## config.mk

```make
export PLATFORM = asap7
export DESIGN_NAME = custom_sync_fifo
export DESIGN_NICKNAME = d
export VERILOG_FILES = /design/src/rtl/new_proj_pkg.sv /design/src/rtl/fifo_mem.sv /design/src/rtl/custom_sync_fifo.sv
export SDC_FILE = /design/constraint.sdc
export NUM_CORES = 1
export LEC_CHECK = 0
export ABC_AREA = 1
export BUFFER_PORTS_ARGS = -buffer_cell BUFx4_ASAP7_75t_R
export CORE_ASPECT_RATIO = 0.5
export CORE_MARGIN = 0.75
export CORE_UTILIZATION = 54
export CORNER = BC
export DETAILED_ROUTE_END_ITERATION = 7
export PLACE_DENSITY = 0.73
export SLEW_MARGIN = 20
export SYNTH_ARGS = -nofsm -noshare
export SYNTH_HDL_FRONTEND = slang
export SYNTH_SLANG_ARGS = --single-unit
```

## constraint.sdc

```tcl
# times in ps, capacitances in fF
create_clock -name clk_i -period 540 [get_ports clk_i]
set_clock_uncertainty 20 [all_clocks]
set_input_delay 108 -clock clk_i [delete_from_list [all_inputs] [get_ports clk_i]]
set_output_delay 108 -clock clk_i [all_outputs]
set_load 1 [all_outputs]
```

## src/rtl/new_proj_pkg.sv

```systemverilog
// new_proj_pkg
//   Shared definitions for the synchronous FIFO slice.
//   - DEFAULT_DATASIZE / DEFAULT_ADDRSIZE : default word width and pointer width
//   - fifo_mode_e                         : read-path flavour (REG_READ or FWFT)
//   - sticky_next()                       : next value of a sticky error flag
package new_proj_pkg;

  localparam int DEFAULT_DATASIZE = 8;
  localparam int DEFAULT_ADDRSIZE = 4;

  typedef enum logic {
    REG_READ = 1'b0,
    FWFT     = 1'b1
  } fifo_mode_e;

  // A set request in the same cycle as a clear keeps the flag asserted.
  function automatic logic sticky_next(input logic cur, input logic set_req, input logic clr_req);
    return set_req | (cur & ~clr_req);
  endfunction

endpackage

```

## src/rtl/fifo_mem.sv

```systemverilog
// fifo_mem
//   DEPTH x DATASIZE storage array for custom_sync_fifo.
//   Synchronous write port, asynchronous (combinational) read port, no reset.
// Ports
//   clk_i  : write clock
//   we     : write enable
//   waddr  : write address
//   wdata  : write data
//   raddr  : read address
//   rdata  : read data, follows raddr combinationally
module fifo_mem
  import new_proj_pkg::*;
#(
  parameter int DATASIZE = DEFAULT_DATASIZE,
  parameter int ADDRSIZE = DEFAULT_ADDRSIZE
) (
  input  logic                clk_i,
  input  logic                we,
  input  logic [ADDRSIZE-1:0] waddr,
  input  logic [DATASIZE-1:0] wdata,
  input  logic [ADDRSIZE-1:0] raddr,
  output logic [DATASIZE-1:0] rdata
);

  localparam int DEPTH = 1 << ADDRSIZE;

  logic [DATASIZE-1:0] mem [0:DEPTH-1];

  always_ff @(posedge clk_i) begin
    if (we) begin
      mem[waddr] <= wdata;
    end
  end

  assign rdata = mem[raddr];

endmodule

```

## src/rtl/custom_sync_fifo.sv

```systemverilog
// custom_sync_fifo
//   Single-clock FIFO with registered-read or first-word-fall-through output,
//   occupancy-derived status flags and sticky overflow/underflow flags.
// Parameters
//   DATASIZE : word width
//   ADDRSIZE : pointer width, DEPTH = 2**ADDRSIZE
//   FWFT     : 0 = registered read (latency 1), 1 = first-word-fall-through
//   AF_LEVEL : almost_full when occupancy >= AF_LEVEL (1..DEPTH)
//   AE_LEVEL : almost_empty when occupancy <= AE_LEVEL (0..DEPTH-1)
// Ports
//   clk_i, rst_i           : clock, asynchronous active-high reset
//   din, wen               : write data / write request
//   ren                    : read request
//   err_clr                : synchronous clear of overflow/underflow
//   dout                   : read data
//   fifo_full, fifo_empty  : occupancy == DEPTH / == 0
//   almost_full/empty      : threshold flags
//   fill_level             : occupancy, 0..DEPTH
//   overflow, underflow    : sticky dropped-write / dropped-read flags
module custom_sync_fifo
  import new_proj_pkg::*;
#(
  parameter int DATASIZE = DEFAULT_DATASIZE,
  parameter int ADDRSIZE = DEFAULT_ADDRSIZE,
  parameter int FWFT     = 0,
  parameter int AF_LEVEL = (1 << ADDRSIZE) - 2,
  parameter int AE_LEVEL = 2
) (
  input  logic                clk_i,
  input  logic                rst_i,
  input  logic [DATASIZE-1:0] din,
  input  logic                wen,
  input  logic                ren,
  input  logic                err_clr,
  output logic [DATASIZE-1:0] dout,
  output logic                fifo_full,
  output logic                fifo_empty,
  output logic                almost_full,
  output logic                almost_empty,
  output logic [ADDRSIZE:0]   fill_level,
  output logic                overflow,
  output logic                underflow
);

  localparam int DEPTH = 1 << ADDRSIZE;
  localparam fifo_mode_e MODE = (FWFT != 0) ? new_proj_pkg::FWFT : REG_READ;

  localparam logic [ADDRSIZE:0] DEPTH_CNT = {1'b1, {ADDRSIZE{1'b0}}};
  localparam logic [ADDRSIZE:0] AF_CNT    = AF_LEVEL[ADDRSIZE:0];
  localparam logic [ADDRSIZE:0] AE_CNT    = AE_LEVEL[ADDRSIZE:0];

  // Threshold sanity: anything outside the legal ranges stops elaboration.
  if (AF_LEVEL < 1 || AF_LEVEL > DEPTH) begin : g_af_range
    $error("custom_sync_fifo: AF_LEVEL=%0d outside 1..%0d", AF_LEVEL, DEPTH);
  end
  if (AE_LEVEL < 0 || AE_LEVEL > DEPTH - 1) begin : g_ae_range
    $error("custom_sync_fifo: AE_LEVEL=%0d outside 0..%0d", AE_LEVEL, DEPTH - 1);
  end

  logic [ADDRSIZE-1:0] wr_ptr;
  logic [ADDRSIZE-1:0] rd_ptr;
  logic [ADDRSIZE:0]   count;
  logic [DATASIZE-1:0] rdata;
  logic [DATASIZE-1:0] rd_word_p1;

  logic rd_acc;
  logic wr_acc;
  logic ovf_set;
  logic udf_set;

  // ---- stage p0: request qualification against the registered occupancy ----
  // A write into a full FIFO is still taken when a read frees a slot on the
  // same edge, so the read decision must be made first.
  assign rd_acc  = ren & ~fifo_empty;
  assign wr_acc  = wen & (~fifo_full | rd_acc);
  assign ovf_set = wen & fifo_full & ~rd_acc;
  assign udf_set = ren & fifo_empty;

  fifo_mem #(
    .DATASIZE (DATASIZE),
    .ADDRSIZE (ADDRSIZE)
  ) u_mem (
    .clk_i (clk_i),
    .we    (wr_acc),
    .waddr (wr_ptr),
    .wdata (din),
    .raddr (rd_ptr),
    .rdata (rdata)
  );

  // ---- stage p1: pointer, occupancy and error-flag state ----
  always_ff @(posedge clk_i or posedge rst_i) begin
    if (rst_i) begin
      wr_ptr    <= '0;
      rd_ptr    <= '0;
      count     <= '0;
      overflow  <= 1'b0;
      underflow <= 1'b0;
    end else begin
      if (wr_acc) begin
        wr_ptr <= wr_ptr + 1'b1;
      end
      if (rd_acc) begin
        rd_ptr <= rd_ptr + 1'b1;
      end
      unique case ({wr_acc, rd_acc})
        2'b10:   count <= count + 1'b1;
        2'b01:   count <= count - 1'b1;
        default: count <= count;
      endcase
      overflow  <= sticky_next(overflow, ovf_set, err_clr);
      underflow <= sticky_next(underflow, udf_set, err_clr);
    end
  end

  // Word popped by the most recent accepted read. In registered-read mode this
  // is the output; in FWFT mode it is what dout holds while the FIFO is empty,
  // which also hides stale array contents after a reset.
  always_ff @(posedge clk_i or posedge rst_i) begin
    if (rst_i) begin
      rd_word_p1 <= '0;
    end else if (rd_acc) begin
      rd_word_p1 <= rdata;
    end
  end

  // ---- stage p1 outputs: everything below follows the registered state ----
  assign fill_level   = count;
  assign fifo_full    = (count == DEPTH_CNT);
  assign fifo_empty   = (count == '0);
  assign almost_full  = (count >= AF_CNT);
  assign almost_empty = (count <= AE_CNT);

  if (MODE == new_proj_pkg::FWFT) begin : g_fwft
    assign dout = fifo_empty ? rd_word_p1 : rdata;
  end else begin : g_reg_read
    assign dout = rd_word_p1;
  end

endmodule

```

==> results of run 1 <==
[critical path, cell delays in order, from the launching register on]
cell and delay, ps:
DFFASRHQNx1 50, AND2x2 27, INVx1 14, OAI21x1 56, NOR2x1 46, FAx1 26
INVx1 21, FAx1 35, XOR2x2 36, OAI21x1 7, NAND2x1 10
[sequential cells by signal (all words and copies together) (netlist names)]
signal	count
dout	8
u_mem.mem	128
underflow	1
overflow	1
rd_ptr	4
wr_ptr	4
fill_level	5
[metrics by stage]
| stage | setup slack [ps] | instances |
|---|---|---|
| 6_report | 174 | 966 |
| 5_1_grt | 160 | 966 |
| 4_1_cts | 175 | 966 |
| 3_5_place_dp | 155 | 935 |
| 3_3_place_gp | 161 | 935 |
| 2_1_floorplan | 229 | 878 |
[kinds of logic after synthesis]
kind of cell	count (synthesis)	share of synthesized area [%]
and+or+nand+nor	148	12.9
xor gates and xnor gates	11	1.56
DFF	151	40.6
other	1	0.0386
buffers and inverters	180	9.11
AOI/OAI and AO/OA	363	35.4
adders and majority gates	2	0.360
[cell type report]
class,count,area share [%]
Tie cell,23,0.832
Inverter,129,4.86
Clock inverter,4,0.241
Sequential cell,151,38.1
Timing Repair Buffer,34,2.83
Tap cell,74,1.78
Clock buffer,27,4.27
Multi-Input combinational cell,524,47.1
[synthesized netlist by cell type (9+ instances only)]
master       instances  area, sq um
AND2x2               9        0.787
OA21x2              36         3.67
XOR2x2              10         1.60
DFFHQNx1           128         37.3
NAND2x1             58         5.07
DFFASRHQNx1         23         8.72
AOI21x1             45         5.25
OAI21x1            176         20.5
BUFx2               35         2.55
NAND2x2             18         2.62
NOR2x1              49         4.29
INVx1              125         5.47
AO21x1              84         7.35
[where the power goes]
| group | leakage, nW | internal [mW] | total [mW] | switching [mW] |
|---|---|---|---|---|
| Sequential | 22.3 | 0.800 | 0.951 | 0.151 |
| Clock | 5.02 | 0.264 | 0.433 | 0.168 |
| Combinational | 36.9 | 0.520 | 1.25 | 0.734 |
[layer usage]
layer	GRT usage, %	wire [microns]
M5	1.90	25
M6	0	0
M3	19.3	975
M4	3.56	244
M7	0	0
M2	28.4	947
[worst max path at each step]
stage	start	endpoint	slack (ps)
2_1_floorplan	wen	fill_level[3]$_DFFE_PP0P_	229
3_3_place_gp	ren	fill_level[3]$_DFFE_PP0P_	161
3_5_place_dp	ren	fill_level[3]$_DFFE_PP0P_	155
4_1_cts	fill_level[0]$_DFFE_PP0P_	fill_level[3]$_DFFE_PP0P_	175
5_1_grt	fill_level[0]$_DFFE_PP0P_	fill_level[3]$_DFFE_PP0P_	160
6_report	fill_level[0]$_DFFE_PP0P_	fill_level[3]$_DFFE_PP0P_	174
==> results.py, run 1 <==
metrics = {
    "synth": {
        "syn_area_per_cell_sq_um": 0.132,
        "netlist_area_sq_um": 113,
        "synth_ff_type": "DFFHQNx1",
        "async_flop_share_pct": 15.2,
        "yosysWarningCount": 1,
        "synth_cells": 856,
        "ys_ff_latch": 151,
        "yosysSeqAreaShare_pct": 40.6,
        "synth.distinct_cells": 28,
    },
    "layout": {
        "final_cell_mix": "176 x OAI21x1, 128 x DFFHQNx1, 125 x INVx1",
        "fin_util_pct": 59.1,
        "multi_input_area_sq_um": 56.9,
        "mostFrequentLayoutCell": "OAI21x1",
        "design_area_sq_um": 121,
        "drive_gt1_share_pct": 17.4,
        "register_area_sq_um": 46.0,
        "filler_cell_count": 1048,
        "diodes": 0,
        "syn2layout_area_growth_pct": 6.66,
        "final_nets": 895,
    },
    "min_path": {
        "hold_path_depth": 3,
        "hold-path-endpoint": "u_mem.mem[0][2]$_DFFE_PP_",
        "worstHoldStart": "u_mem.mem[0][2]$_DFFE_PP_",
        "worstHoldPathType": "reg2reg",
    },
    "floorplan": {
        "rows": 37,
        "initial_core_util_pct": 55.4,
        "ios": 32,
        "dieWidth_microns": 22.0,
        "core_sq_um": 204,
        "die_y_microns": 11.7,
        "die-area_sq_um": 258,
    },
    "pwr": {
        "power.total_mw": 2.64,
        "leakagePower_nw": 64.2,
        "power_density_nw_per_um2": 21800,
        "ir_worst_vdd_mv": 6.36,
    },
    "clock_tree": {
        "insertion_delay_ps": 64,
        "cts-root-buf": "BUFx4",
        "clk_path_buf_depth": 2,
        "post_cts_resized": 0,
        "htreeDepth": 4,
        "ctsHoldBuffers": 0,
        "numCtsBuffers": 17,
        "cts_tree": "done",
        "clkSinkCount": 151,
        "clkSlewWorstSetupHoldPaths_ps": 12,
        "postCtsSetupBuffers": 0,
    },
    "worst_setup_path": {
        "cp-start-kind": "flop",
        "critPathArrivalTime_ps": 396,
        "r2r-end": "fill_level[3]$_DFFE_PP0P_",
        "reg2reg_slack_ps": 174,
        "path_max_fanout": 14,
        "rr_startpoint": "fill_level[0]$_DFFE_PP0P_",
        "crit_type": "reg2reg",
        "required_ps": 570,
        "rr_worst_depth": 10,
        "end_kind": "flop",
    },
    "sta": {
        "finalSetupViolCount": 0,
        "holdWs_ps": 23.0,
        "tightestPinTransition_ps": 185,
        "min_period_over_period_pct": 67.8,
        "rsz0062_at_grt": "no",
        "min_period_ps": 366,
        "hold_viol": 0,
        "max_freq_mhz": 2730,
        "slew_headroom_pct": 42.3,
        "slew_viol_final": 0,
        "tns_ps": 0,
    },
    "placed_design": {
        "place_congestion": 0.546,
        "dpl_cell_area_sq_um": 115,
        "portBuffers": 31,
        "dpl.hpwl_microns": 1470,
    },
    "grt": {
        "grt_overflow": 0,
        "track_usage_pct": 10.8,
        "grt_pass1_vias": 6435,
        "grt_max_degree": 36,
        "grt_pass1_wl_microns": 3430,
    },
    "detailed_routing": {
        "detail-route-antenna-nets": 0,
        "dr.pass1.iters": 4,
        "routed_wl_microns": 2190,
        "wl_per_cell_microns": 2.27,
        "vias_per_cell": 7.64,
        "drt_iter0_drc": 129,
        "drt_drc_violations_left": 0,
        "vias": 7381,
    },
    "flow_run": {
        "maxCapViolations": 0,
    },
    "run_status": {
        "status": "finished clean",
    },
}
Note: power is estimated with default switching activity, not from simulation.
==> inputs of run 2 (changes only) <==
Settings changed: PLACE_DENSITY 0.73 to 0.76.
Clock period 540 ps to 320 ps, I/O delays scaled along.
==> results.py, run 2 (same netlist as run 1, synthesis figures left out) <==
metrics = {
    "worst_setup_path": {
        "cp-start-kind": "flop",
        "crit_type": "reg2reg",
        "r2r-end": "u_mem.mem[8][3]$_DFFE_PP_",
        "end_kind": "flop",
        "rr_worst_depth": 9,
        "rr_startpoint": "fill_level[3]$_DFFE_PP0P_",
        "reg2reg_slack_ps": 26,
        "path_max_fanout": 14,
        "required_ps": 349,
        "critPathArrivalTime_ps": 323,
    },
    "floorplan": {
        "core_sq_um": 204,
        "die-area_sq_um": 258,
        "dieWidth_microns": 22.0,
        "rows": 37,
        "initial_core_util_pct": 55.4,
        "die_y_microns": 11.7,
        "ios": 32,
    },
    "grt": {
        "track_usage_pct": 11.0,
        "grt.m2_usage_pct": 28.3,
        "grt_pass1_vias": 6724,
        "grt_max_degree": 43,
        "grt_overflow": 0,
        "grt_pass1_wl_microns": 3540,
        "grt_use_m3_pct": 20.5,
        "top_usage_layer": "M2",
        "grtUsagem4_pct": 3.25,
    },
    "clock_tree": {
        "clkSlewWorstSetupHoldPaths_ps": 13,
        "post_cts_resized": 0,
        "clkSinkCount": 151,
        "ctsHoldBuffers": 0,
        "htreeDepth": 4,
        "insertion_delay_ps": 64,
        "numCtsBuffers": 17,
        "postCtsSetupBuffers": 0,
        "cts_tree": "done",
        "clk_path_buf_depth": 2,
        "cts-root-buf": "BUFx4",
    },
    "detailed_routing": {
        "drt_iter0_drc": 109,
        "drt_drc_violations_left": 0,
        "vias": 7423,
        "dr.pass1.iters": 4,
        "wl_per_cell_microns": 2.25,
        "detail-route-antenna-nets": 0,
        "vias_per_cell": 7.52,
        "routed_wl_microns": 2220,
    },
    "pwr": {
        "p_clk_share_pct": 16.2,
        "p_sw_mw": 1.80,
        "power_frac_comb_pct": 48.6,
        "power_density_nw_per_um2": 36400,
        "leakagePower_nw": 66.2,
        "intPower_mw": 2.67,
        "p_seq_share_pct": 35.2,
        "p_sw_share_pct": 40.3,
        "ir_worst_vdd_mv": 10.5,
    },
    "layout": {
        "fin_util_pct": 60.1,
        "final_cell_mix": "176 x OAI21x1, 128 x DFFHQNx1, 125 x INVx1",
        "diodes": 0,
        "filler_cell_count": 1046,
        "largest_register_ffs": 128,
        "register_area_sq_um": 46.0,
        "drive_gt1_share_pct": 19.3,
        "largest_register": "u_mem.mem",
        "final_nets": 915,
        "multi_input_area_sq_um": 56.9,
        "mostFrequentLayoutCell": "OAI21x1",
        "syn2layout_area_growth_pct": 8.32,
    },
    "min_path": {
        "worstHoldStart": "ren",
        "hold-path-endpoint": "underflow$_DFF_PP0_",
        "worstHoldPathType": "in2reg",
        "hold_path_depth": 2,
    },
    "placed_design": {
        "portBuffers": 31,
        "place_congestion": 0.554,
        "dpl.hpwl_microns": 1530,
    },
    "sta": {
        "hold_viol": 0,
        "slew_headroom_pct": 52.2,
        "slew_viol_final": 0,
        "rsz0062_at_grt": "no",
        "max_freq_mhz": 3400,
        "holdWs_ps": 3.11,
        "min_period_over_period_pct": 91.9,
        "finalSetupViolCount": 0,
        "tns_ps": 0,
        "tightestPinTransition_ps": 153,
        "min_period_ps": 294,
    },
    "flow_run": {
        "maxCapViolations": 0,
    },
    "run_status": {
        "status": "finished clean",
    },
}
[run 2: cell types whose count changed in the layout (fill, tap and decap cells not counted)]
cell    delta
BUFx24     -1
BUFx12     +2
BUFx6f     +4
BUFx3     +12
INVx5      +4
BUFx4f     -5
BUFx2      +4
BUFx4      +1
[run 2: cell type report]
cell class              instances  share of cell area [%]
inverters                     129                    4.79
well taps                      74                    1.76
multi-input cells             524                    46.4
clock buffers                  24                    3.84
flip-flops and latches        151                    37.5
repair buffers                 54                    4.36
clock inverters                 8                   0.570
tie cells                      23                   0.819
[run 2: worst max-delay path, cell delays in order (launching register included)]
cell and delay, ps:
DFFASRHQNx1 63, NAND2x2 18, NOR2x2 15, NAND2x2 8, OAI21x1 36, INVx6 23
NAND2x2 36, BUFx6f 27, OAI21x1 11, OAI21x1 7
[run 2: power by group through the flow]
stage / sequential [mW] / clock [mW] / combinational (mW)
after floorplan: 1.55 / 0 / 1.93
after global placement: 1.59 / 0 / 2.15
after detailed placement: 1.60 / 0 / 2.17
after CTS: 1.58 / 0.726 / 2.17
after global routing: 1.59 / 0.747 / 2.28
final: 1.58 / 0.724 / 2.17
[run 2: routing by layer]
| layer | wire length [microns] | vias up | part of all wire, % |
|---|---|---|---|
| M7 | 0 | - | 0 |
| M6 | 0 | 0 | 0 |
| M5 | 31 | 0 | 1.4 |
| M4 | 246 | 39 | 11 |
| M3 | 1020 | 403 | 46 |
| M2 | 920 | 4121 | 41 |
| M1 | - | 2860 | - |
[run 2: stage by stage]
step | std cells | total power [mW] | setup WS, ps | area, sq um
floorplan | 878 | 3.48 | 26.5 | 114
global placement | 951 | 3.74 | 32.4 | 117
global route | 987 | 4.62 | 16.8 | 123
finish | 987 | 4.47 | 25.9 | 123
CTS | 983 | 4.48 | 27.6 | 123
detailed placement | 951 | 3.76 | 29.8 | 117
[run 2: worst max path at each step]
| stage | from | endpoint | slack (ps) | depth (start not counted) |
|---|---|---|---|---|
| after floorplan | fill_level[0]$_DFFE_PP0P_ | fill_level[3]$_DFFE_PP0P_ | 27 | 10 |
| after global placement | fill_level[0]$_DFFE_PP0P_ | fill_level[3]$_DFFE_PP0P_ | 32 | 10 |
| after detailed placement | fill_level[0]$_DFFE_PP0P_ | fill_level[3]$_DFFE_PP0P_ | 30 | 10 |
| after CTS | fill_level[0]$_DFFE_PP0P_ | fill_level[3]$_DFFE_PP0P_ | 28 | 10 |
| after global routing | fill_level[3]$_DFFE_PP0P_ | u_mem.mem[14][3]$_DFFE_PP_ | 17 | 8 |
| final | fill_level[3]$_DFFE_PP0P_ | u_mem.mem[8][3]$_DFFE_PP_ | 26 | 9 |
==> inputs of run 3 (changes only) <==
Settings changed: ABC_AREA 1 to unset.
==> results.py, run 3 <==
metrics = {
    "worst_setup_path": {
        "rr_startpoint": "fill_level[0]$_DFFE_PP0P_",
        "path_delay_family": "simple AND/OR/NAND/NOR gates",
        "required_ps": 236,
        "critPathSlowestCell": "AND4x1",
        "rr_worst_depth": 10,
        "end_kind": "primary output",
        "slowest_delay_ps": 49,
        "critPathArrivalTime_ps": 220,
        "path_max_fanout": 10,
        "critPathBufInv": 2,
        "cp-start-kind": "flop",
        "cp_cell_sequence": "BUFx3 -> AND4x1 -> AND2x2 -> BUFx4",
        "r2r-end": "fill_level[3]$_DFFE_PP0P_",
        "crit_type": "reg2out",
        "reg2reg_slack_ps": 25,
    },
    "layout": {
        "fin_cells": 913,
        "syn2layout_area_growth_pct": 9.38,
        "diodes": 0,
        "fin_util_pct": 60.7,
        "final_cell_mix": "172 x AO21x1, 128 x DFFHQNx1, 80 x INVx1",
        "drive_gt1_share_pct": 25.7,
        "final_nets": 843,
        "mostFrequentLayoutCell": "AO21x1",
        "largest_register_ffs": 128,
        "largest_register": "u_mem.mem",
    },
    "clock_tree": {
        "post_cts_resized": 0,
        "cts_tree": "done",
        "postCtsSetupBuffers": 0,
        "insertion_delay_ps": 64,
        "clkSinkCount": 151,
        "clk_path_buf_depth": 2,
        "ctsHoldBuffers": 0,
        "htreeDepth": 4,
        "numCtsBuffers": 17,
        "clkSlewWorstSetupHoldPaths_ps": 13,
        "cts-root-buf": "BUFx4",
    },
    "sta": {
        "max_freq_mhz": 3290,
        "tns_ps": 0,
        "rsz0062_at_grt": "no",
        "hold_viol": 0,
        "slew_viol_final": 0,
        "min_period_over_period_pct": 94.9,
        "finalSetupViolCount": 0,
        "setup_slack_ps": 16.3,
        "min_period_ps": 304,
        "slew_headroom_pct": 50.2,
        "tightestPinTransition_ps": 160,
    },
    "detailed_routing": {
        "vias": 7422,
        "routed_wl_microns": 2190,
        "detail-route-antenna-nets": 0,
        "wl_per_cell_microns": 2.40,
        "dr.pass1.iters": 4,
        "drt_drc_violations_left": 0,
        "vias_per_cell": 8.13,
        "drt_iter0_drc": 187,
    },
    "pwr": {
        "ir_worst_vdd_mv": 11.1,
        "leakagePower_nw": 64.9,
        "power_density_nw_per_um2": 37300,
    },
    "floorplan": {
        "dieWidth_microns": 21.4,
        "die-area_sq_um": 246,
        "rows": 36,
        "core_sq_um": 194,
        "ios": 32,
        "initial_core_util_pct": 55.5,
        "die_y_microns": 11.5,
    },
    "placed_design": {
        "portBuffers": 31,
        "place_ws_ps": 21.1,
        "place_congestion": 0.554,
        "dpl.hpwl_microns": 1440,
        "dp_cells": 881,
    },
    "grt": {
        "grt_overflow": 0,
        "grt_pass1_vias": 6610,
        "grt_max_degree": 67,
        "track_usage_pct": 11.1,
        "grt_pass1_wl_microns": 3460,
    },
    "synth": {
        "yosysWarningCount": 1,
        "syn_area_per_cell_sq_um": 0.135,
        "yosysSeqAreaShare_pct": 42.9,
        "async_flop_share_pct": 15.2,
        "synth.distinct_cells": 32,
        "synth_top_area_cell": "DFFHQNx1",
        "synthTopCellsByArea": "DFFHQNx1 35%, AO21x1 14%, DFFASRHQNx1 8.1%, AOI21x1 7.3%, AND2x2 5.9%",
        "synth_common_cells": "172 x AO21x1, 128 x DFFHQNx1, 80 x INVx1",
        "synth_cells": 794,
        "ys_ff_latch": 151,
        "yosys.area.top_type_share_pct": 34.7,
        "synth_most_common_cell": "AO21x1",
        "synth_ff_type": "DFFHQNx1",
        "netlist_area_sq_um": 107,
    },
    "run_status": {
        "status": "finished clean",
    },
    "flow_run": {
        "maxCapViolations": 0,
    },
    "min_path": {
        "hold-path-endpoint": "overflow$_DFF_PP0_",
        "worstHoldPathType": "in2reg",
        "worstHoldStart": "err_clr",
        "hold_path_depth": 3,
    },
}
## run 3: changes by cell type in the layout (fill, tap and decap cells not counted), sizes merged, moves of 50 or more
cell,before,now
AND3,0,55
AND2,9,72
NOR2,53,3
INV,137,85
AO21,84,172
OAI21,176,3
NAND2,76,25
## run 3: kinds of logic (layout without fill, tap and decap cells)
group / after synthesis / after routing / synth area share (%)
compound gates: 317 / 317 / 32.8
fa+ha+maj: 2 / 2 / 0.380
flops: 151 / 151 / 42.9
other cells: 1 / 23 / 0.0407
simple gates: 172 / 172 / 14.3
xor+xnor: 8 / 8 / 1.19
buf+inv: 143 / 168 / 8.41
## run 3: worst reg2reg max path, delay by kind of cell (launching register included)
family                     cells  stage delay, ps
and+or+nand+nor                3              80
xor gates and xnor gates       1              20
adders and majority gates      2              50
buffers and inverters          3              38
DFF                            1              55
AOI/OAI and AO/OA              1              20
## run 3: final cells by class
class                           instances  area (sq um)
Tie cell                               23          1.01
Multi-Input combinational cell        499          52.3
Tap cell                               72          2.10
Timing Repair Buffer                   56          5.58
Fill cell                             940          76.2
Inverter                               80          3.50
Clock inverter                          6         0.875
Clock buffer                           26          6.09
Sequential cell                       151          46.0
## run 3: worst max-delay path by stage
stage                                          from  cells after the start                        end  slack (ps)
after floorplan           fill_level[2]$_DFFE_PP0P_                     11  fill_level[3]$_DFFE_PP0P_          23
after global placement                          ren                     11  fill_level[3]$_DFFE_PP0P_          24
after detailed placement                        ren                     11  fill_level[3]$_DFFE_PP0P_          21
after CTS                 fill_level[3]$_DFFE_PP0P_                      4                  fifo_full          15
after global routing      fill_level[3]$_DFFE_PP0P_                      4                  fifo_full           9
final                     fill_level[3]$_DFFE_PP0P_                      4                  fifo_full          16
## run 3: layer usage
layer	up-vias	global-route usage, %	routed length, microns
M4	49	3.48	248
M3	528	20.8	1020
M2	4069	27.9	887
M5	0	2.18	39
M6	0	0	0
M7	-	0	0
M1	2776	-	-
## run 3: power by group
group          switching [mW]  internal, mW
registers               0.242          1.35
clock network           0.319         0.558
logic                   0.967         0.952
total                    1.53          2.86
## run 3: stage by stage
stage	hold slack [ps]	cell area, sq um	power [mW]
after floorplan	23.3	108	3.28
after global placement	24.6	111	3.50
after detailed placement	24.6	111	3.52
after CTS	0.908	118	4.38
after global routing	0.00425	118	4.51
final	2.64	118	4.39
